### src/rtl/bcd_timekeeper.sv
// Prescaled hh:mm:ss timekeeper with BCD display digits, 12/24-hour display and validated time load.
// Optional alarm comparator is built when BCD_TIMEKEEPER_ALARM_EN is defined.
module bcd_timekeeper #(
    parameter int unsigned CLK_DIV       = 100000000,
    parameter int unsigned HOURS_PER_DAY = 24
) (
    input  logic       clk,
    input  logic       reset,
    input  logic       run,
    input  logic       mode_12h,
    input  logic       set_stb,
    input  logic [4:0] set_hh,
    input  logic [5:0] set_mm,
    input  logic [5:0] set_ss,
`ifdef BCD_TIMEKEEPER_ALARM_EN
    input  logic       alarm_arm,
    input  logic [4:0] alarm_hh,
    input  logic [5:0] alarm_mm,
    output logic       alarm,
`endif
    output logic [3:0] hour_tens,
    output logic [3:0] hour_ones,
    output logic [3:0] min_tens,
    output logic [3:0] min_ones,
    output logic [3:0] sec_tens,
    output logic [3:0] sec_ones,
    output logic       pm,
    output logic       sec_tick,
    output logic       day_wrap,
    output logic       set_err
);

    localparam logic [31:0] PRESC_MAX = 32'(CLK_DIV - 32'd1);
    localparam logic [4:0]  HH_MAX    = 5'(HOURS_PER_DAY - 32'd1);

    logic [31:0] r_presc;
    logic [4:0]  r_hh;
    logic [5:0]  r_mm;
    logic [5:0]  r_ss;
    logic        r_sec_tick;
    logic        r_day_wrap;
    logic        r_set_err;
    logic        r_alarm;

    logic        w_presc_wrap;
    logic        w_set_ok;
    logic        w_ss_last;
    logic        w_mm_last;
    logic        w_hh_last;
    logic        w_day_end;
    logic        w_alarm_hit;
    logic [5:0]  w_ss_nxt;
    logic [5:0]  w_mm_nxt;
    logic [4:0]  w_hh_nxt;
    logic [5:0]  w_hh_disp;
    logic        w_pm;
    logic [7:0]  w_hh_bcd;
    logic [7:0]  w_mm_bcd;
    logic [7:0]  w_ss_bcd;

    // Splits a value 0..59 into {tens, ones} using bounded comparisons only.
    function automatic logic [7:0] bcd2(input logic [5:0] v);
        logic [3:0] t;
        logic [3:0] o;
        if (v >= 6'd50) begin
            t = 4'd5;
            o = 4'(v - 6'd50);
        end else if (v >= 6'd40) begin
            t = 4'd4;
            o = 4'(v - 6'd40);
        end else if (v >= 6'd30) begin
            t = 4'd3;
            o = 4'(v - 6'd30);
        end else if (v >= 6'd20) begin
            t = 4'd2;
            o = 4'(v - 6'd20);
        end else if (v >= 6'd10) begin
            t = 4'd1;
            o = 4'(v - 6'd10);
        end else begin
            t = 4'd0;
            o = v[3:0];
        end
        return {t, o};
    endfunction

    // Next-second values with minute/hour carry and load validation.
    always_comb begin
        w_presc_wrap = (r_presc == PRESC_MAX);
        w_set_ok     = (set_hh <= HH_MAX) && (set_mm <= 6'd59) && (set_ss <= 6'd59);
        w_ss_last    = (r_ss == 6'd59);
        w_mm_last    = (r_mm == 6'd59);
        w_hh_last    = (r_hh == HH_MAX);
        w_day_end    = w_ss_last && w_mm_last && w_hh_last;

        if (w_ss_last) begin
            w_ss_nxt = 6'd0;
        end else begin
            w_ss_nxt = r_ss + 6'd1;
        end

        if (w_ss_last) begin
            if (w_mm_last) begin
                w_mm_nxt = 6'd0;
            end else begin
                w_mm_nxt = r_mm + 6'd1;
            end
        end else begin
            w_mm_nxt = r_mm;
        end

        if (w_ss_last && w_mm_last) begin
            if (w_hh_last) begin
                w_hh_nxt = 5'd0;
            end else begin
                w_hh_nxt = r_hh + 5'd1;
            end
        end else begin
            w_hh_nxt = r_hh;
        end
    end

`ifdef BCD_TIMEKEEPER_ALARM_EN
    // Alarm matches the time being entered, which must sit on a whole minute.
    always_comb begin
        w_alarm_hit = alarm_arm && (w_ss_nxt == 6'd0) && (w_mm_nxt == alarm_mm) && (w_hh_nxt == alarm_hh);
    end
    assign alarm = r_alarm;
`else
    assign w_alarm_hit = 1'b0;
`endif

    // Prescaler, time counters and one-cycle event pulses; a strobe always pre-empts counting.
    always_ff @(posedge clk or posedge reset) begin
        if (reset) begin
            r_presc    <= 32'd0;
            r_hh       <= 5'd0;
            r_mm       <= 6'd0;
            r_ss       <= 6'd0;
            r_sec_tick <= 1'b0;
            r_day_wrap <= 1'b0;
            r_set_err  <= 1'b0;
            r_alarm    <= 1'b0;
        end else begin
            r_sec_tick <= 1'b0;
            r_day_wrap <= 1'b0;
            r_set_err  <= 1'b0;
            r_alarm    <= 1'b0;
            if (set_stb) begin
                if (w_set_ok) begin
                    r_hh    <= set_hh;
                    r_mm    <= set_mm;
                    r_ss    <= set_ss;
                    r_presc <= 32'd0;
                end else begin
                    r_set_err <= 1'b1;
                end
            end else if (run) begin
                if (w_presc_wrap) begin
                    r_presc    <= 32'd0;
                    r_hh       <= w_hh_nxt;
                    r_mm       <= w_mm_nxt;
                    r_ss       <= w_ss_nxt;
                    r_sec_tick <= 1'b1;
                    r_day_wrap <= w_day_end;
                    r_alarm    <= w_alarm_hit;
                end else begin
                    r_presc <= r_presc + 32'd1;
                end
            end else begin
                r_presc <= r_presc;
            end
        end
    end

    // Hour display mapping: 0 and 12 both show as 12 in 12-hour mode.
    always_comb begin
        if (mode_12h) begin
            if (r_hh == 5'd0) begin
                w_hh_disp = 6'd12;
            end else if (r_hh > 5'd12) begin
                w_hh_disp = {1'b0, r_hh} - 6'd12;
            end else begin
                w_hh_disp = {1'b0, r_hh};
            end
            w_pm = (r_hh >= 5'd12);
        end else begin
            w_hh_disp = {1'b0, r_hh};
            w_pm      = 1'b0;
        end
    end

    assign w_hh_bcd  = bcd2(w_hh_disp);
    assign w_mm_bcd  = bcd2(r_mm);
    assign w_ss_bcd  = bcd2(r_ss);

    assign hour_tens = w_hh_bcd[7:4];
    assign hour_ones = w_hh_bcd[3:0];
    assign min_tens  = w_mm_bcd[7:4];
    assign min_ones  = w_mm_bcd[3:0];
    assign sec_tens  = w_ss_bcd[7:4];
    assign sec_ones  = w_ss_bcd[3:0];
    assign pm        = w_pm;
    assign sec_tick  = r_sec_tick;
    assign day_wrap  = r_day_wrap;
    assign set_err   = r_set_err;

endmodule

### config.mk
export PLATFORM = asap7
export DESIGN_NAME = bcd_timekeeper
export DESIGN_NICKNAME = d
export VERILOG_FILES = /design/src/rtl/bcd_timekeeper.sv
export SDC_FILE = /design/constraint.sdc
export NUM_CORES = 1
export LEC_CHECK = 0
export ABC_AREA = 1
export BUFFER_PORTS_ARGS = -buffer_cell BUFx2_ASAP7_75t_R
export CAP_MARGIN = 20
export CORE_MARGIN = 1.5
export CORE_UTILIZATION = 50
export CORNER = TC
export DETAILED_ROUTE_END_ITERATION = 8
export HOLD_SLACK_MARGIN = 8.0
export PLACE_DENSITY_LB_ADDON = 0.1
export REMOVE_ABC_BUFFERS = 1
export SYNTH_ARGS = -nofsm -noshare
export SYNTH_HDL_FRONTEND = slang
export SYNTH_SLANG_ARGS = --single-unit
### constraint.sdc
# times in ps, capacitances in fF
create_clock -name clk -period 370 [get_ports clk]
set_input_delay 74 -clock clk [delete_from_list [all_inputs] [get_ports clk]]
set_output_delay 74 -clock clk [all_outputs]
set_load 5 [all_outputs]
### asap7_excerpts/config.mk
# Excerpt of asap7/config.mk
# The design's config.mk overrides what is set with ?=.
export DONT_USE_CELLS          = *x1p*_ASAP7* *xp*_ASAP7*
export DONT_USE_CELLS          += SDF* ICG*
export MIN_ROUTING_LAYER       ?= M2
export MIN_CLK_ROUTING_LAYER   ?= M4
export MAX_ROUTING_LAYER       ?= M7
### asap7_excerpts/tech.lef
# Excerpt of asap7/lef/asap7_tech_1x_201209.lef
LAYER M2
  TYPE ROUTING ;
  DIRECTION HORIZONTAL ;
  WIDTH 0.018 ;
  PITCH 0.045 0.036 ;
END M2
LAYER M3
  TYPE ROUTING ;
  DIRECTION VERTICAL ;
  PITCH 0.036 ;
  WIDTH 0.018 ;
END M3
LAYER M4
  TYPE ROUTING ;
  DIRECTION HORIZONTAL ;
  PITCH 0.048 ;
  WIDTH 0.024 ;
END M4
LAYER M5
  TYPE ROUTING ;
  DIRECTION VERTICAL ;
  PITCH 0.048 ;
  WIDTH 0.024 ;
END M5
LAYER M6
  TYPE ROUTING ;
  DIRECTION HORIZONTAL ;
  PITCH 0.064 ;
  WIDTH 0.032 ;
END M6
LAYER M7
  TYPE ROUTING ;
  DIRECTION VERTICAL ;
  PITCH 0.064 ;
  WIDTH 0.032 ;
  TYPE ROUTING ;
  DIRECTION VERTICAL ;
END M7
# Excerpt of asap7/lef/asap7sc7p5t_28_R_1x_220121a.lef
SITE asap7sc7p5t
  CLASS CORE ;
  SIZE 0.054 BY 0.270 ;
END asap7sc7p5t
### asap7_excerpts/setRC.tcl
# Excerpt of asap7/setRC.tcl
# Resistance in kohm and capacitance in fF, per um of wire. Final timing uses extracted values instead.
set_layer_rc -layer M2 -resistance 4.62311E-02 -capacitance 1.84542E-01
set_layer_rc -layer M3 -resistance 3.63251E-02 -capacitance 1.53955E-01
set_layer_rc -layer M4 -resistance 2.03083E-02 -capacitance 1.89434E-01
set_layer_rc -layer M5 -resistance 1.93005E-02 -capacitance 1.71593E-01
set_layer_rc -layer M6 -resistance 1.18619E-02 -capacitance 1.76146E-01
set_layer_rc -layer M7 -resistance 1.25311E-02 -capacitance 1.47030E-01
set_wire_rc -signal -resistance 3.23151E-02 -capacitance 1.73323E-01
set_wire_rc -clock -resistance 5.13971E-02 -capacitance 1.44549E-01
### asap7_excerpts/cells.lib
/* Excerpt of the cell library that the flow read, with its values unchanged. Cells: for some kinds
   of gate, the type with the most instances after synthesis of run 1. It also covers part of the
   worst setup path after synthesis of run 1. Some of that path's arcs have their delay table, in
   full. Of an arc's conditions, only those that set its delay on the path are kept. Further tables
   are examples, with their first few index points only. All files have the units and conditions of
   the first. Other cells, attributes and tables are omitted. */
/* asap7/lib/NLDM/asap7sc7p5t_INVBUF_RVT_TT_nldm_220122.lib.gz */
library (asap7sc7p5t_INVBUF_RVT_TT_nldm_211120) {
  delay_model : table_lookup;
  capacitive_load_unit (1,ff);
  leakage_power_unit : "1pW";
  time_unit : "1ps";
  voltage_unit : "1V";
  nom_temperature : 25;
  nom_voltage : 0.7;
  operating_conditions (PVT_0P7V_25C) {
    process : 1;
    temperature : 25;
    voltage : 0.7;
  }
  cell (INVx1_ASAP7_75t_R) {
    area : 0.04374;
    leakage_power () {
      value : 51.1588;
    }
    pin (Y) {
      direction : output;
      function : "!A";
    }
    pin (A) {
      direction : input;
      capacitance : 0.619928;
      rise_capacitance : 0.619928;
      fall_capacitance : 0.619647;
    }
  }
}
/* asap7/lib/NLDM/asap7sc7p5t_OA_RVT_TT_nldm_211120.lib.gz */
library (asap7sc7p5t_OA_RVT_TT_nldm_211120) {
  lu_table_template (delay_template_7x7_x1) {
    variable_1 : input_net_transition;
    variable_2 : total_output_net_capacitance;
  }
  cell (OA21x2_ASAP7_75t_R) {
    area : 0.10206;
    pin (Y) {
      direction : output;
      function : "(A1 * B) + (A2 * B)";
      timing () {
        related_pin : "B";
        timing_sense : positive_unate;
        timing_type : combinational;
        when : "(A1 * !A2)";
        cell_rise (delay_template_7x7_x1) {
          index_1 ("5, 10, 20, 40, 80, 160, 320");
          index_2 ("1.44, 2.88, 5.76, 11.52, 23.04, 46.08, 92.16");
          values ( \
            "21.7928, 25.4705, 31.8497, 43.6419, 66.6094, 112.272, 203.448", \
            "22.9436, 26.6196, 33.0126, 44.8115, 67.7867, 113.45, 204.626", \
            "25.2324, 28.9025, 35.2839, 47.0827, 70.0692, 115.737, 206.917", \
            "29.2952, 33.0099, 39.4472, 51.2875, 74.2873, 119.955, 211.137", \
            "35.3927, 39.2085, 45.718, 57.6294, 80.7269, 126.425, 217.599", \
            "43.9124, 47.909, 54.5765, 66.5786, 89.7647, 135.739, 226.766", \
            "55.1543, 59.5648, 66.5564, 78.8002, 101.9, 147.681, 239.123" \
          );
        }
      }
    }
    pin (A1) {
      direction : input;
      capacitance : 0.554684;
      rise_capacitance : 0.547145;
      fall_capacitance : 0.554684;
    }
    pin (A2) {
      direction : input;
      capacitance : 0.584891;
      rise_capacitance : 0.583924;
      fall_capacitance : 0.584891;
    }
    pin (B) {
      direction : input;
      capacitance : 0.572654;
      rise_capacitance : 0.572654;
      fall_capacitance : 0.565111;
    }
  }
}
/* asap7/lib/NLDM/asap7sc7p5t_SEQ_RVT_TT_nldm_220123.lib */
library (asap7sc7p5t_SEQ_RVT_TT_nldm_220123) {
  lu_table_template (delay_template_7x7) {
    variable_1 : input_net_transition;
    variable_2 : total_output_net_capacitance;
  }
  power_lut_template (passive_power_template_7x1) {
    variable_1 : input_transition_time;
  }
  cell (DFFASRHQNx1_ASAP7_75t_R) {
    area : 0.37908;
    leakage_power () {
      value : 288.555;
    }
    pin (QN) {
      direction : output;
      function : "IQN";
      timing () {
        related_pin : "CLK";
        timing_sense : non_unate;
        timing_type : rising_edge;
        cell_fall (delay_template_7x7) {
          index_1 ("5, 10, 20, 40, 80, 160, 320");
          index_2 ("0.72, 1.44, 2.88, 5.76, 11.52, 23.04, 46.08");
          values ( \
            "52.3163, 58.133, 67.2161, 80.6453, 102.26, 141.037, 216.121", \
            "54.0278, 59.8579, 68.9454, 82.3745, 103.994, 142.767, 217.848", \
            "57.3852, 63.2169, 72.3062, 85.7377, 107.359, 146.133, 221.215", \
            "63.0432, 68.8819, 77.9739, 91.4094, 113.046, 151.79, 226.828", \
            "71.2421, 77.1001, 86.1947, 99.6339, 121.274, 160.028, 235.072", \
            "82.509, 88.3227, 97.4044, 110.844, 132.466, 171.227, 246.26", \
            "97.6352, 103.419, 112.47, 125.896, 147.549, 186.348, 261.403" \
          );
        }
      }
    }
    pin (CLK) {
      direction : input;
      capacitance : 0.462899;
      rise_capacitance : 0.462899;
      fall_capacitance : 0.461096;
      internal_power () {
        when : "(!D * !RESETN * !SETN * !QN)";
        rise_power (passive_power_template_7x1) {
          index_1 ("5, 10, 20");
          values ( \
            "0.267014, 0.264108, 0.259228" \
          );
        }
      }
    }
    pin (D) {
      direction : input;
      capacitance : 0.561679;
      rise_capacitance : 0.561679;
      fall_capacitance : 0.558755;
    }
    pin (RESETN) {
      direction : input;
      capacitance : 0.73979;
      rise_capacitance : 0.73979;
      fall_capacitance : 0.737324;
    }
    pin (SETN) {
      direction : input;
      capacitance : 1.07945;
      rise_capacitance : 1.07724;
      fall_capacitance : 1.07945;
    }
    ff (IQN,IQNN) {
      clear : "!SETN";
      clocked_on : "CLK";
      next_state : "!D";
      preset : "!RESETN";
    }
  }
}
/* asap7/lib/NLDM/asap7sc7p5t_SIMPLE_RVT_TT_nldm_211120.lib.gz */
library (asap7sc7p5t_SIMPLE_RVT_TT_nldm_211120) {
  lu_table_template (delay_template_7x7_x1) {
    variable_1 : input_net_transition;
    variable_2 : total_output_net_capacitance;
  }
  cell (AND2x2_ASAP7_75t_R) {
    area : 0.08748;
    pin (Y) {
      direction : output;
      function : "(A * B)";
      timing () {
        related_pin : "A";
        timing_sense : positive_unate;
        timing_type : combinational;
        cell_fall (delay_template_7x7_x1) {
          index_1 ("5, 10, 20, 40, 80, 160, 320");
          index_2 ("1.44, 2.88, 5.76, 11.52, 23.04, 46.08, 92.16");
          values ( \
            "19.9919, 23.1239, 28.4419, 38.1415, 57.0317, 94.551, 169.473", \
            "21.725, 24.9537, 30.1952, 40.002, 58.8645, 96.4032, 171.287", \
            "25.4196, 28.5315, 33.8085, 43.554, 62.4467, 99.9708, 174.893", \
            "32.0602, 35.2617, 40.5906, 50.3558, 69.2527, 106.786, 181.715", \
            "42.0096, 45.4473, 51.0381, 60.9304, 79.8153, 117.313, 192.227", \
            "56.0245, 59.8294, 65.762, 75.786, 94.7709, 132.358, 207.182", \
            "75.3548, 79.7091, 86.2756, 96.7841, 115.751, 153.2, 228.1" \
          );
        }
      }
    }
    pin (A) {
      direction : input;
      capacitance : 0.483326;
      rise_capacitance : 0.483326;
      fall_capacitance : 0.470103;
    }
    pin (B) {
      direction : input;
      capacitance : 0.526322;
      rise_capacitance : 0.526025;
      fall_capacitance : 0.526322;
    }
  }
  cell (NAND2x1_ASAP7_75t_R) {
    area : 0.08748;
    leakage_power () {
      value : 91.2355;
    }
    pin (Y) {
      direction : output;
      function : "(!A) + (!B)";
    }
    pin (A) {
      direction : input;
      capacitance : 0.990183;
      rise_capacitance : 0.990183;
      fall_capacitance : 0.953971;
    }
    pin (B) {
      direction : input;
      capacitance : 0.990331;
      rise_capacitance : 0.988843;
      fall_capacitance : 0.990331;
    }
  }
  cell (NOR2x1_ASAP7_75t_R) {
    area : 0.08748;
    leakage_power () {
      value : 82.0628;
    }
    pin (Y) {
      direction : output;
      function : "(!A * !B)";
    }
    pin (A) {
      direction : input;
      capacitance : 1.00136;
      rise_capacitance : 0.963743;
      fall_capacitance : 1.00136;
    }
    pin (B) {
      direction : input;
      capacitance : 1.01718;
      rise_capacitance : 1.01718;
      fall_capacitance : 1.01471;
    }
  }
}
# After elaboration in Yosys (flattened, before gate mapping)
# Index checks and enable logic that the tools add are counted.
[totals]
register_bits = 52
inputBits = 22
out_inout_bits = 28
word_cells = 128
[classes]
add_sub_neg = 20
magnitude_cmp = 20
eq_ne = 5
n_mux = 63
reduce_logical = 13
[ops]
columns = ["op", "count"]
rows = [
  ["$mux 32", 4],
  ["$mux 6", 14],
  ["$mux 4", 15],
  ["$ge 6x5->1 const B", 6],
  ["$ge 6x6->1 const B", 6],
  ["$sub 4x4->4 const B", 9],
  ["$add 32x1->32 const B", 1],
  ["$eq 32x27->1 const B", 1],
  ["$mux 5", 6],
  ["$ge 6x4->1 const B", 3],
  ["$mux 3", 6],
  ["$add 6x1->6 const B", 2],
  ["$eq 6x6->1 const B", 2],
  ["$le 6x6->1 const B", 2],
  ["$mux 1", 12],
  ["$mux 2", 6],
  ["$sub 4x2->4 const B", 3],
  ["$sub 4x3->4 const B", 3],
  ["$reduce_and 4->1", 2],
  ["$reduce_bool 2->1", 4],
  ["$sub 5x4->6 const B", 1],
  ["$add 5x1->5 const B", 1],
  ["$eq 5x5->1 const B", 1],
  ["$ge 5x4->1 const B", 1],
  ["other kinds (7)", 10],
]

# Depth between registers and ports, before layout
# Gate-level depths: netlist of run 1.
[logic_depth]
word_depth = 10
mapped_depth = 11
mapped_depth_nobuf = 10

# Worst setup path before layout of run 1
# Ideal clock, no wire load.
[synth_timing]
path_kind = "register to output"
from = "reg r_ss[5]"
to = "out sec_ones[1]"
t_arrival_ps = 274.4
required_ps = 296.0
slack_ps = 21.6
stages_incl_launch_ff = 8
path_buffers = 1
path_cell_list = "DFFASRHQNx1 INVx1 OA21x2 BUFx2 INVx1 AO21x1 AND2x2 XOR2x2"
[synth_via]
elab_chain_len = 6
word_cells_on_any_way = 10
cone_classes = "order compare (5); mux (5)"
[synth_lines]
columns = ["element", "line", "rtl"]
rows = [
  ["start, declared", "39", "logic [5:0] r_ss;"],
  ["start signal, assigned", "153", "r_ss <= set_ss;"],
  ["start signal, assigned", "163", "r_ss <= w_ss_nxt;"],
  ["$ge 6x4->1", "77", "end else if (v >= 6'd10) begin"],
  ["$mux 4", "77", ""],
  ["$mux 4", "74", "end else if (v >= 6'd20) begin"],
  ["$mux 4", "71", "end else if (v >= 6'd30) begin"],
  ["$mux 4", "68", "end else if (v >= 6'd40) begin"],
  ["$mux 4 (*)", "65", "if (v >= 6'd50) begin"],
  ["end, declared", "26", "output logic [3:0] sec_ones,"],
]
# Every way passes the cells marked *; elsewhere a longest branch is shown, timed or not.

# Worst setup path in the final report of run 1
[layout_timing]
from = "reg r_mm[5]"
to = "out min_ones[2]"
[layout_via]
elab_chain_len = 6
word_cells_on_any_way = 10
cone_classes = "order compare (5); mux (5)"
[layout_lines]
columns = ["element", "line", "rtl"]
rows = [
  ["start, declared", "38", "logic [5:0] r_mm;"],
  ["start signal, assigned", "152", "r_mm <= set_mm;"],
  ["start signal, assigned", "162", "r_mm <= w_mm_nxt;"],
  ["$ge 6x4->1", "77", ""],
  ["$mux 4", "77", ""],
  ["$mux 4", "74", ""],
  ["$mux 4", "71", ""],
  ["$mux 4", "68", ""],
  ["$mux 4 (*)", "65", ""],
  ["end, declared", "24", "output logic [3:0] min_ones,"],
]
# Marks and branches as above.

# Use of the excerpt's cells after synthesis of run 1
[synth_cell_usage]
columns = ["cell_type", "count", "total_area_um2"]
rows = [
  ["INVx1", 87, 3.805],
  ["NOR2x1", 75, 6.561],
  ["NAND2x1", 58, 5.074],
  ["DFFASRHQNx1", 52, 19.712],
  ["AND2x2", 38, 3.324],
  ["OA21x2", 14, 1.429],
  ["types not in the excerpt (27)", 253, 27.206],
  ["all cells", 577, 67.112],
]

# Slew, load and delay along the worst setup path after synthesis of run 1
# Ideal clock, no wire load.
[synth_path_start]
path_kind = "register to output"
launch_clock_arrival_ps = 0.0
[synth_path_arcs]
columns = ["cell_type", "arc", "edge_in_out", "input_slew_ps", "fanout", "output_load_fF", "cell_delay_ps"]
rows = [
  ["DFFASRHQNx1", "CLK -> QN", "rise -> fall", 0.0, 6, 4.69, 73.9],
  ["INVx1", "A -> Y", "fall -> rise", 49.7, 4, 2.64, 29.4],
  ["OA21x2", "B -> Y", "rise -> rise", 34.8, 1, 0.53, 25.9],
  ["BUFx2", "A -> Y", "rise -> rise", 9.0, 5, 8.71, 33.9],
  ["INVx1", "A -> Y", "rise -> fall", 41.6, 1, 0.57, 12.5],
  ["AO21x1", "B -> Y", "fall -> fall", 13.5, 1, 0.47, 21.9],
  ["AND2x2", "A -> Y", "fall -> fall", 8.7, 2, 5.92, 30.0],
  ["XOR2x2", "A -> Y", "fall -> rise", 24.4, 1, 5.00, 46.8],
]
[synth_path_end]
t_arrival_ps = 274.4
required_ps = 296.0
slack_ps = 21.6

==> results of run 1 <==
## final cells by class
class                      count  share of cell area
clock buffer                   6             0.00899
clock inverter                 2             0.00202
inverter                      91              0.0532
multi-input combinational    406               0.524
sequential                    52               0.248
tap                           84              0.0308
tie                           56              0.0308
timing repair buffer          94               0.102
## cells in the mapped netlist, drive strengths merged
library cell,count
TIEHI,1
OA211,1
XOR2,12
OA21,14
OR2,3
NAND3,8
OAI21,31
DFFASRHQN,52
TIELO,1
NOR2,77
AO32,6
AOI22,7
AND3,24
AO22,7
AO21,52
AOI21,27
OR4,2
OAI22,1
BUF,26
AND4,12
NAND2,61
NOR3,9
OR3,14
AND2,38
INV,91
## registers in the layout, summed over array words and instances, names as in the netlist
name	cells
r_hh	5
r_mm	6
set_err	1
sec_tick	1
r_ss	6
day_wrap	1
r_presc	32
## critical path: cells and delay by family (launching register included)
kind	cells	cell delay (ps)
AND/OR/NAND/NOR	1	23
AO/OA/AOI/OAI	4	74
flip-flops	1	80
buffers and inverters	3	75
## routing by layer
metal	global-route usage	share of wire	up-vias
M1	-	-	2069
M2	0.189	0.40	2890
M3	0.177	0.52	254
M4	0.0128	0.061	31
M5	0.0160	0.022	0
M6	0	0	0
M7	0	0	-
## final timing paths
| kind | startpoint | to | slack (ps) | cells past startpoint |
|---|---|---|---|---|
| min in group asynchronous | reset | set_err | 59 | 3 |
| setup / recovery | r_mm[5] | min_ones[2] | -21 | 8 |
| setup reg to reg | r_ss[3] | r_mm[0] | 22 | 9 |
| max in group asynchronous | reset | r_presc[26] | 272 | 3 |
| hold / removal | set_mm[5] | r_mm[5] | 30 | 3 |
| hold reg to reg | r_presc[6] | r_presc[6] | 59 | 1 |
## power by group through the flow
stage               combinational (mW)  sequential [mW]  clock [mW]
detailed placement               0.398            0.158           0
finish                           0.483            0.148      0.0948
global placement                 0.395            0.158           0
global route                     0.503            0.149       0.102
floorplan                        0.308            0.161           0
CTS                              0.467            0.149      0.0968
## kinds of logic after synthesis
group	Yosys count	share of synthesized area
compound gates	146	0.233
flops	52	0.294
buf+inv	117	0.0919
other cells	2	0.00130
xor+xnor	12	0.0287
simple gates	248	0.351
## per-stage QoR
| step | setup WS, ps | area, um^2 | setup TNS [ps] | std cells | util |
|---|---|---|---|---|---|
| global placement | 23.5 | 74.8 | 0 | 753 | 0.571 |
| finish | -21.4 | 79.5 | -147 | 791 | 0.607 |
| global route | -30.8 | 79.5 | -255 | 791 | 0.607 |
| CTS | -22.0 | 78.8 | -148 | 786 | 0.601 |
| floorplan | -59.0 | 67.4 | -893 | 605 | - |
| detailed placement | 15.9 | 74.8 | 0 | 753 | 0.571 |
## repair_timing
item                       CTS  global route
setup endpoints to repair   11            11
resized for setup           30             8
pin swaps                   16            11
hold buffers                 0             0
setup buffers               26             5
==> summary.md, run 1 <==
| Metric | Value |
|---|---|
| Startpoint type of the worst setup path | flip-flop |
| PwrDens | about 9100 mW/mm^2 |
| Die Width | between 10 and 15 um |
| CTS tree | built |
| Mapped cell area | 67.1 um^2 |
| Fin. max-slew vios | 0 |
| Die area | 213 um^2 |
| Vias in the first global route | approximately 4,900 |
| WL M3 | roughly 740 um |
| Peak supply drop | ~2700 uV |
| Number of max-cap violations | 0 |
| Max clock buf depth | 2 |
| Status | complete, but fails checks |
| Worst-Margin Slew | roughly 160 ps |
| PnR worst setup slack | -21.4 ps |
| Yosys warnings | 1 |
| Final setup fails | 10 |
| Share of layout cells above drive strength 1 | 0.283 |
| Synth top area share | 0.294 |
| Commonest non-fill, non-tap cell in the layout | INVx1 |
| Total gr overflow | 0 |
| M2 Wirelength | approximately 570 um |
| DRC viols | 0 |
| Clock Skew | 5.84 ps |
| Post-synth cell types | 33 |
| CP Data Required Time | slightly below 300 ps |
| Core area | between 100 and 150 um^2 |
| Number of detailed-route iterations in the first pass | 3 |
| Unrepaired setup endpoints after global routing | yes |
| Syn-to-layout area delta | 18.5% |
| Sinks on Clock Net | 52 |
| Cell type with the largest total area after synthesis | DFFASRHQNx1 |
| Flop pwr share | 0.204 |
| Top Ports | 50 |
| Initial Util | 0.512 |
| Crit-path cells | INVx2 -> AO21x1 -> BUFx3 -> AOI21x1 -> OR2x2 -> AOI21x1 -> OAI21x1 -> BUFx3 |
| Total length of routed wires | about 1400 um |
| Area of the multi-input gates | 41.7 um^2 |
| First-pass GRT wire length | 2310 um |
| Routed vias/inst | between 6 and 7 |
| Avg Inst Size Synth | 0.116 um^2 |
| Failing checks | setup timing |
| Clock-pin slew on the worst setup and hold paths | approximately 32 ps |
| Sw power | between 0.3 and 0.4 mW |
| Commonest non-fill, non-tap cells in the layout | INVx1 (77), NOR2x1 (72), NAND2x1 (56) |
| Int Power | 0.389 mW |
| Via count | ~5,200 |
| Initial DRC count | 94 |
| CP arrival | ~320 ps |
| FF+latch count, synth | 52 |
| Remaining antenna violation count | 0 |
| Worst skew pair latency | just over 60 ps |
| Gr usage total | 0.0821 |
| Row count | 42 |
| Worst Hold Class | in2reg |
| Leakage | 58.5 nW |
| Relative slew slack | 0.488 |
| Die H | about 15 um |
| Clk pwr share | 0.131 |
| Logic gate share of total power | 0.666 |
| Final Hold Vio Count | 0 |
| Dpl hpwl | 1090 um |
| Fin crit share | 1.06 |
| Kind of end point of the critical path | primary output |
| Post-Syn Instances | 577 |
| TritonCTS buffer count | 5 |
| Slowest CP cell | DFFASRHQNx1 |
| Final #Nets | about 730 |
| M4 wire length | around 87 um |
| Final Critical Period | a little under 400 ps |
| Synth top area cells | DFFASRHQNx1 (29%), NOR2x1 (9.8%), NAND2x1 (7.6%) |
| Fillers | 783 |
| Clk root buf | BUFx4 |
| Peak Freq | 2550 MHz |
| H-tree depth | 2 |
| Sequential cell area | 19.7 um^2 |
| Drt wl/cell | roughly 1.8 um |
| Hold_ws | 30.4 ps |
| Crit Path Max Fanout | 7 |
| Net Sw Frac | 0.464 |
| Largest net degree at the start of global routing | between 50 and 60 |
| Critical path's largest stage delay | about 80 ps |
| Final Wtd Congestion | 0.544 |
| Sequential-to-total area share from yosys stat | 0.294 |
| Antenna diodes | 0 |
| Port Buffers | 45 |
| Crit Path Class | reg2out |
| Total power | 0.726 mW |
No activity file was read; power rests on OpenSTA's default activity.
==> inputs of run 2 (changes only) <==
--- a/config.mk
+++ b/config.mk
@@ -9,6 +9,8 @@
 export BUFFER_PORTS_ARGS = -buffer_cell BUFx2_ASAP7_75t_R
 export CAP_MARGIN = 20
+export CELL_PAD_IN_SITES_DETAIL_PLACEMENT = 2
+export CELL_PAD_IN_SITES_GLOBAL_PLACEMENT = 2
 export CORE_MARGIN = 1.5
-export CORE_UTILIZATION = 50
+export CORE_UTILIZATION = 35
 export CORNER = TC
 export DETAILED_ROUTE_END_ITERATION = 8
==> constraint.sdc (replaced) <==
# times in ps, capacitances in fF
create_clock -name clk -period 370 [get_ports clk]
set_input_delay 37 -clock clk [delete_from_list [all_inputs] [get_ports clk]]
set_output_delay 37 -clock clk [all_outputs]
set_load 5 [all_outputs]
==> run 2 against run 1 <==
Clock power increased by 0.8%; via count is 1.8% lower; maximum frequency increased by 9.6%; largest power group unchanged; first-iteration DRC count decreased by 50%; cell count is 1.1% higher; global-route usage decreased by 1.1 points; routed wire length grew 15%; the flow now finishes without violations; clock skew decreased by 2.1 ps; combinational power shrank 8.5%; worst hold slack got worse by 18 ps; core utilization decreased by 19 points; cell area down 1.0%.
==> summary.md, run 2 (synthesis gave the netlist of run 1 again) <==
| Metric | Value |
|---|---|
| Status | finished clean |
| Routed vias/inst | ~6.4 |
| Drt wl/cell | about 2 um |
| CP startpoint | r_mm[2] |
| Final Wtd Congestion | approximately 0.55 |
| PnR worst setup slack | approximately 13 ps |
| Fillers | about 1,300 |
| Largest Register | r_presc |
| Number of max-cap violations | 0 |
| Final Hold Vio Count | 0 |
| Die area | 284 um^2 |
| Critical path's largest stage delay | about 83 ps |
| Top delay family on crit path | flip-flops |
| Clock-pin slew on the worst setup and hold paths | 28 ps |
| Number of detailed-route iterations in the first pass | 3 |
| Fin crit share | 0.965 |
| DRC viols | 0 |
| Worst r2r src | r_presc[0] |
| Commonest non-fill, non-tap cells in the layout | INVx1 (82), NOR2x1 (74), NAND2x1 (57) |
| Placed Instances | 760 |
| Via count | about 5,200 |
| CP Data Required Time | between 300 and 400 ps |
| Total power | between 0.6 and 0.7 mW |
| TritonCTS buffer count | 5 |
| Worst skew pair latency | slightly above 60 ps |
| Core area | ~190 um^2 |
| Final setup fails | 0 |
| Dpl hpwl | 1260 um |
| Vias in the first global route | between 5,000 and 6,000 |
| Port Buffers | 45 |
| CTS tree | built |
| Post-DP Area | 74.6 um^2 |
| Kind of end point of the critical path | primary output |
| Remaining antenna violation count | 0 |
| Fin area | slightly below 80 um^2 |
| Slowest CP cell | DFFASRHQNx1 |
| Crit-path cells | NOR2x1 -> AND2x2 -> AO21x2 -> AO21x1 -> OA21x2 -> XOR2x2 -> BUFx3 |
| Largest net degree at the start of global routing | 53 |
| Syn-to-layout area delta | 17.2% |
| Largest register FFs | 32 |
| Hold path start | set_mm[1] |
| Gr usage total | 0.0715 |
| CP arrival | between 300 and 400 ps |
| Crit Path Class | reg2out |
| Relative slew slack | 0.258 |
| Row count | 50 |
| Initial DRC count | between 40 and 50 |
| Crit Path Max Fanout | 5 |
| Commonest non-fill, non-tap cell in the layout | INVx1 |
| Peak Freq | around 2800 MHz |
| Clock Skew | around 3.8 ps |
| Worst Hold Class | in2reg |
| Worst-Margin Slew | between 200 and 250 ps |
| Total gr overflow | 0 |
| Fin. max-slew vios | 0 |
| Cell Count, Final, Fillers Out | 800 |
| Initial Util | 0.360 |
| Largest regs | r_presc: 32 flops, r_mm: 6 flops, r_ss: 6 flops |
| Setup WS pre-CTS | 23.4 ps |
| Max clock buf depth | 2 |
| First-pass GRT wire length | 2640 um |
| Total length of routed wires | 1650 um |
| Die Width | roughly 17 um |
| Clk root buf | BUFx4 |
| Leakage | around 57 nW |
| Final #Nets | 722 |
| WP buf/inv | 1 |
| Final Critical Period | ~360 ps |
| Share of layout cells above drive strength 1 | 0.263 |
| Antenna diodes | 0 |
| Peak supply drop | between 2000 and 2500 uV |
| Sinks on Clock Net | 52 |
| Startpoint type of the worst setup path | flip-flop |
| H-tree depth | 2 |
| Top Ports | 50 |
| Die H | 16.8 um |
| PwrDens | 8710 mW/mm^2 |
==> run 2: cell count changes in the layout (fill, tap and decap cells not counted), moves of 3 or more <==
cell    before  now
BUFx2       35   48
BUFx3       52   36
BUFx6f       7    4
INVx1       77   82
INVx2       12    8
==> run 2: timing repair <==
action	in CTS	in global routing
gates resized for setup	3	13
setup buffers	15	9
pin swaps	1	5
hold endpoints to repair	9	0
endpoints found under the setup margin	10	9
hold buffers	9	0
==> run 2: final timing paths <==
check                      cells after the start          end  slack (ps)
max                                            7  min_ones[1]          13
min                                            4      r_mm[1]          13
max reg2reg                                   10      r_ss[2]          21
min reg2reg                                    1   r_presc[6]          58
max in group asynchronous                      2  r_presc[17]         296
min in group asynchronous                      2      r_mm[2]          32
==> run 2: cell type report <==
| cell class | count | area, um^2 | area share |
|---|---|---|---|
| Sequential cell | 52 | 19.7 | 0.251 |
| Tap cell | 100 | 2.92 | 0.0371 |
| Timing Repair Buffer | 88 | 7.23 | 0.0919 |
| Inverter | 91 | 4.14 | 0.0526 |
| Clock buffer | 7 | 0.860 | 0.0109 |
| Tie cell | 56 | 2.45 | 0.0311 |
| Multi-Input combinational cell | 406 | 41.4 | 0.526 |
==> run 2: worst reg2reg max path, delay by kind of cell, from the launching register on <==
kind,cells,stage delay [ps]
AOI/OAI and AO/OA,2,44
buffers and inverters,2,55
and+or+nand+nor,6,155
DFF,1,79
==> run 2: report_power, final <==
group          internal (mW)  switching, mW
clock                 0.0427         0.0529
sequential             0.131         0.0172
combinational          0.188          0.254
total                  0.361          0.324
==> run 2: per-layer routing <==
layer / GRT usage / wire length (um) / vias up
M1: - / - / 2056
M2: 0.153 / 678 / 2922
M3: 0.162 / 874 / 134
M4: 0.0124 / 55 / 38
M5: 0.0147 / 38 / 2
M6: 0 / 0 / 0
M7: 0 / 0 / -
==> run 2: through the flow <==
stage	hold WS (ps)	setup TNS, ps	util
global placement	59.9	0	0.400
global route	10.4	-2.18	0.422
CTS	10.5	0	0.415
detailed placement	59.9	0	0.400
finish	12.5	0	0.422
floorplan	44.5	-77.2	-
==> inputs of run 3 (changes only) <==
RECOVER_POWER = 100   (was unset)
==> run 3 against run 2 <==
The run now ends with capacitance limit, slew limit unresolved; sequential cell count unchanged; register-to-register slack got worse by 3 ps; global-route usage unchanged; cell area decreased by 0.33%; sequential power about the same; routed wire length decreased by 0.12%.
==> summary.md, run 3 (synthesis gave the netlist of run 1 again) <==
| Metric | Value |
|---|---|
| Area of the multi-input gates | about 41 um^2 |
| Total gr overflow | 0 |
| Clk root buf | BUFx4 |
| Grt M2 use | 0.153 |
| Largest regs | r_presc: 32 flops, r_mm: 6 flops, r_ss: 6 flops |
| Routed vias/inst | approximately 6.4 |
| Sequential cell area | 19.7 um^2 |
| Cell Count, Final, Fillers Out | 800 |
| Placed Instances | between 700 and 800 |
| Peak Freq | 2800 MHz |
| Initial Util | 0.360 |
| Crit Path Max Fanout | 5 |
| First-pass GRT wire length | 2640 um |
| DRC viols | 0 |
| Total length of routed wires | about 1600 um |
| Die H | approximately 17 um |
| Core area | 187 um^2 |
| Gr usage total | 0.0715 |
| GRT busiest layer | M3 |
| Commonest non-fill, non-tap cells in the layout | INVx1 (84), NOR2x1 (74), NAND2x1 (58) |
| Final Critical Period | between 300 and 400 ps |
| Final setup fails | 0 |
| Largest Register | r_presc |
| Fillers | 1,286 |
| Drt wl/cell | 2.06 um |
| Share of layout cells above drive strength 1 | 0.259 |
| M4 usage | 0.0124 |
| Clock-pin slew on the worst setup and hold paths | roughly 28 ps |
| CP Data Required Time | 333 ps |
| Largest net degree at the start of global routing | between 50 and 60 |
| CTS tree | built |
| Syn-to-layout area delta | 16.8% |
| Final Hold Vio Count | 0 |
| Fin. max-slew vios | 53 |
| Number of detailed-route iterations in the first pass | 3 |
| CP arrival | about 320 ps |
| H-tree depth | 2 |
| Vias in the first global route | around 5,300 |
| Die Width | between 15 and 20 um |
| Remaining antenna violation count | 0 |
| Top Ports | 50 |
| PwrDens | approximately 8700 mW/mm^2 |
| Row count | 50 |
| Fin crit share | 0.965 |
| Startpoint type of the worst setup path | flip-flop |
| PnR worst setup slack | 12.9 ps |
| Die area | roughly 280 um^2 |
| Kind of end point of the critical path | primary output |
| Worst-Margin Slew | between 400 and 500 ps |
| Max clock buf depth | 2 |
| Number of max-cap violations | 1 |
| Initial DRC count | 62 |
| Clock Skew | between 3 and 4 ps |
| Failing checks | capacitance limit, slew limit |
| Peak supply drop | approximately 2000 uV |
| Leakage | approximately 56 nW |
| Dpl hpwl | between 1000 and 1500 um |
| Final Wtd Congestion | 0.552 |
| Post-DP Area | between 70 and 80 um^2 |
| Commonest non-fill, non-tap cell in the layout | INVx1 |
| Sinks on Clock Net | 52 |
| Worst skew pair latency | 60 ps |
| Antenna diodes | 0 |
| Worst Hold Class | in2reg |
| Grt M3 use | 0.162 |
| Port Buffers | 45 |
| TNS Setup | 0 ps |
| Final #Nets | a little over 700 |
| Largest register FFs | 32 |
| Fin area | 78.4 um^2 |
| Crit Path Class | reg2out |
| Hold_ws | between 10 and 15 ps |
| Relative slew slack | -0.453 |
| TritonCTS buffer count | 5 |
| Via count | around 5,100 |
| Status | complete, but fails checks |
| Setup WS pre-CTS | about 23 ps |
==> run 3: cell types whose count changed in the layout (fill, tap and decap cells not counted) <==
| cell | before | now |
|---|---|---|
| NAND2x2 | 4 | 3 |
| BUFx6f | 4 | 3 |
| NAND2x1 | 57 | 58 |
| BUFx3 | 36 | 29 |
| BUFx2 | 48 | 56 |
| INVx2 | 8 | 6 |
| INVx1 | 82 | 84 |
==> run 3: critical path, cell delays in order, from the launching register on <==
cell and delay (ps):
DFFASRHQNx1 83, NOR2x1 22, AND2x2 25, AO21x2 30
AO21x1 24, OA21x2 19, XOR2x2 33, BUFx3 23
==> run 3: what timing repair did <==
item	in CTS	in global routing
endpoints found under the setup margin	10	9
resized for setup	3	13
pin swaps	1	5
hold buffers	9	0
setup buffers	15	9
hold endpoints to repair	9	0
==> run 3: metal layers <==
layer | wire (um) | part of all wire
M2 | 679 | 0.41
M3 | 873 | 0.53
M4 | 53 | 0.032
M5 | 38 | 0.023
M6 | 0 | 0
M7 | 0 | 0
==> run 3: path summary, 6_finish.rpt <==
check	start	to	slack, ps	depth (start not counted)
max in group asynchronous	reset	r_presc[17]	208	2
setup / recovery	r_mm[2]	min_ones[1]	13	7
setup reg to reg	r_ss[3]	r_hh[2]	19	9
hold / removal	set_mm[1]	r_mm[1]	13	4
hold reg to reg	r_presc[6]	r_presc[6]	59	1
min in group asynchronous	reset	r_mm[2]	101	2
==> run 3: per-stage QoR <==
stage	utilization	total power, mW
finish	0.420	0.683
global placement	0.400	0.546
floorplan	-	0.469
global route	0.420	0.714
CTS	0.415	0.669
detailed placement	0.400	0.551
==> run 3: layout make-up <==
cell class / instances / share of cell area
multi-input cells: 406 / 0.527
flip-flops and latches: 52 / 0.251
repair buffers: 88 / 0.0900
inverters: 91 / 0.0524
well taps: 100 / 0.0372
tie cells: 56 / 0.0312
clock buffers: 7 / 0.0110
==> run 3: where the power goes <==
part	switching, mW	internal [mW]	total, mW	leakage, nW
Sequential	0.0171	0.131	0.148	7.90
Combinational	0.254	0.186	0.439	47.1
Clock	0.0529	0.0427	0.0956	1.07
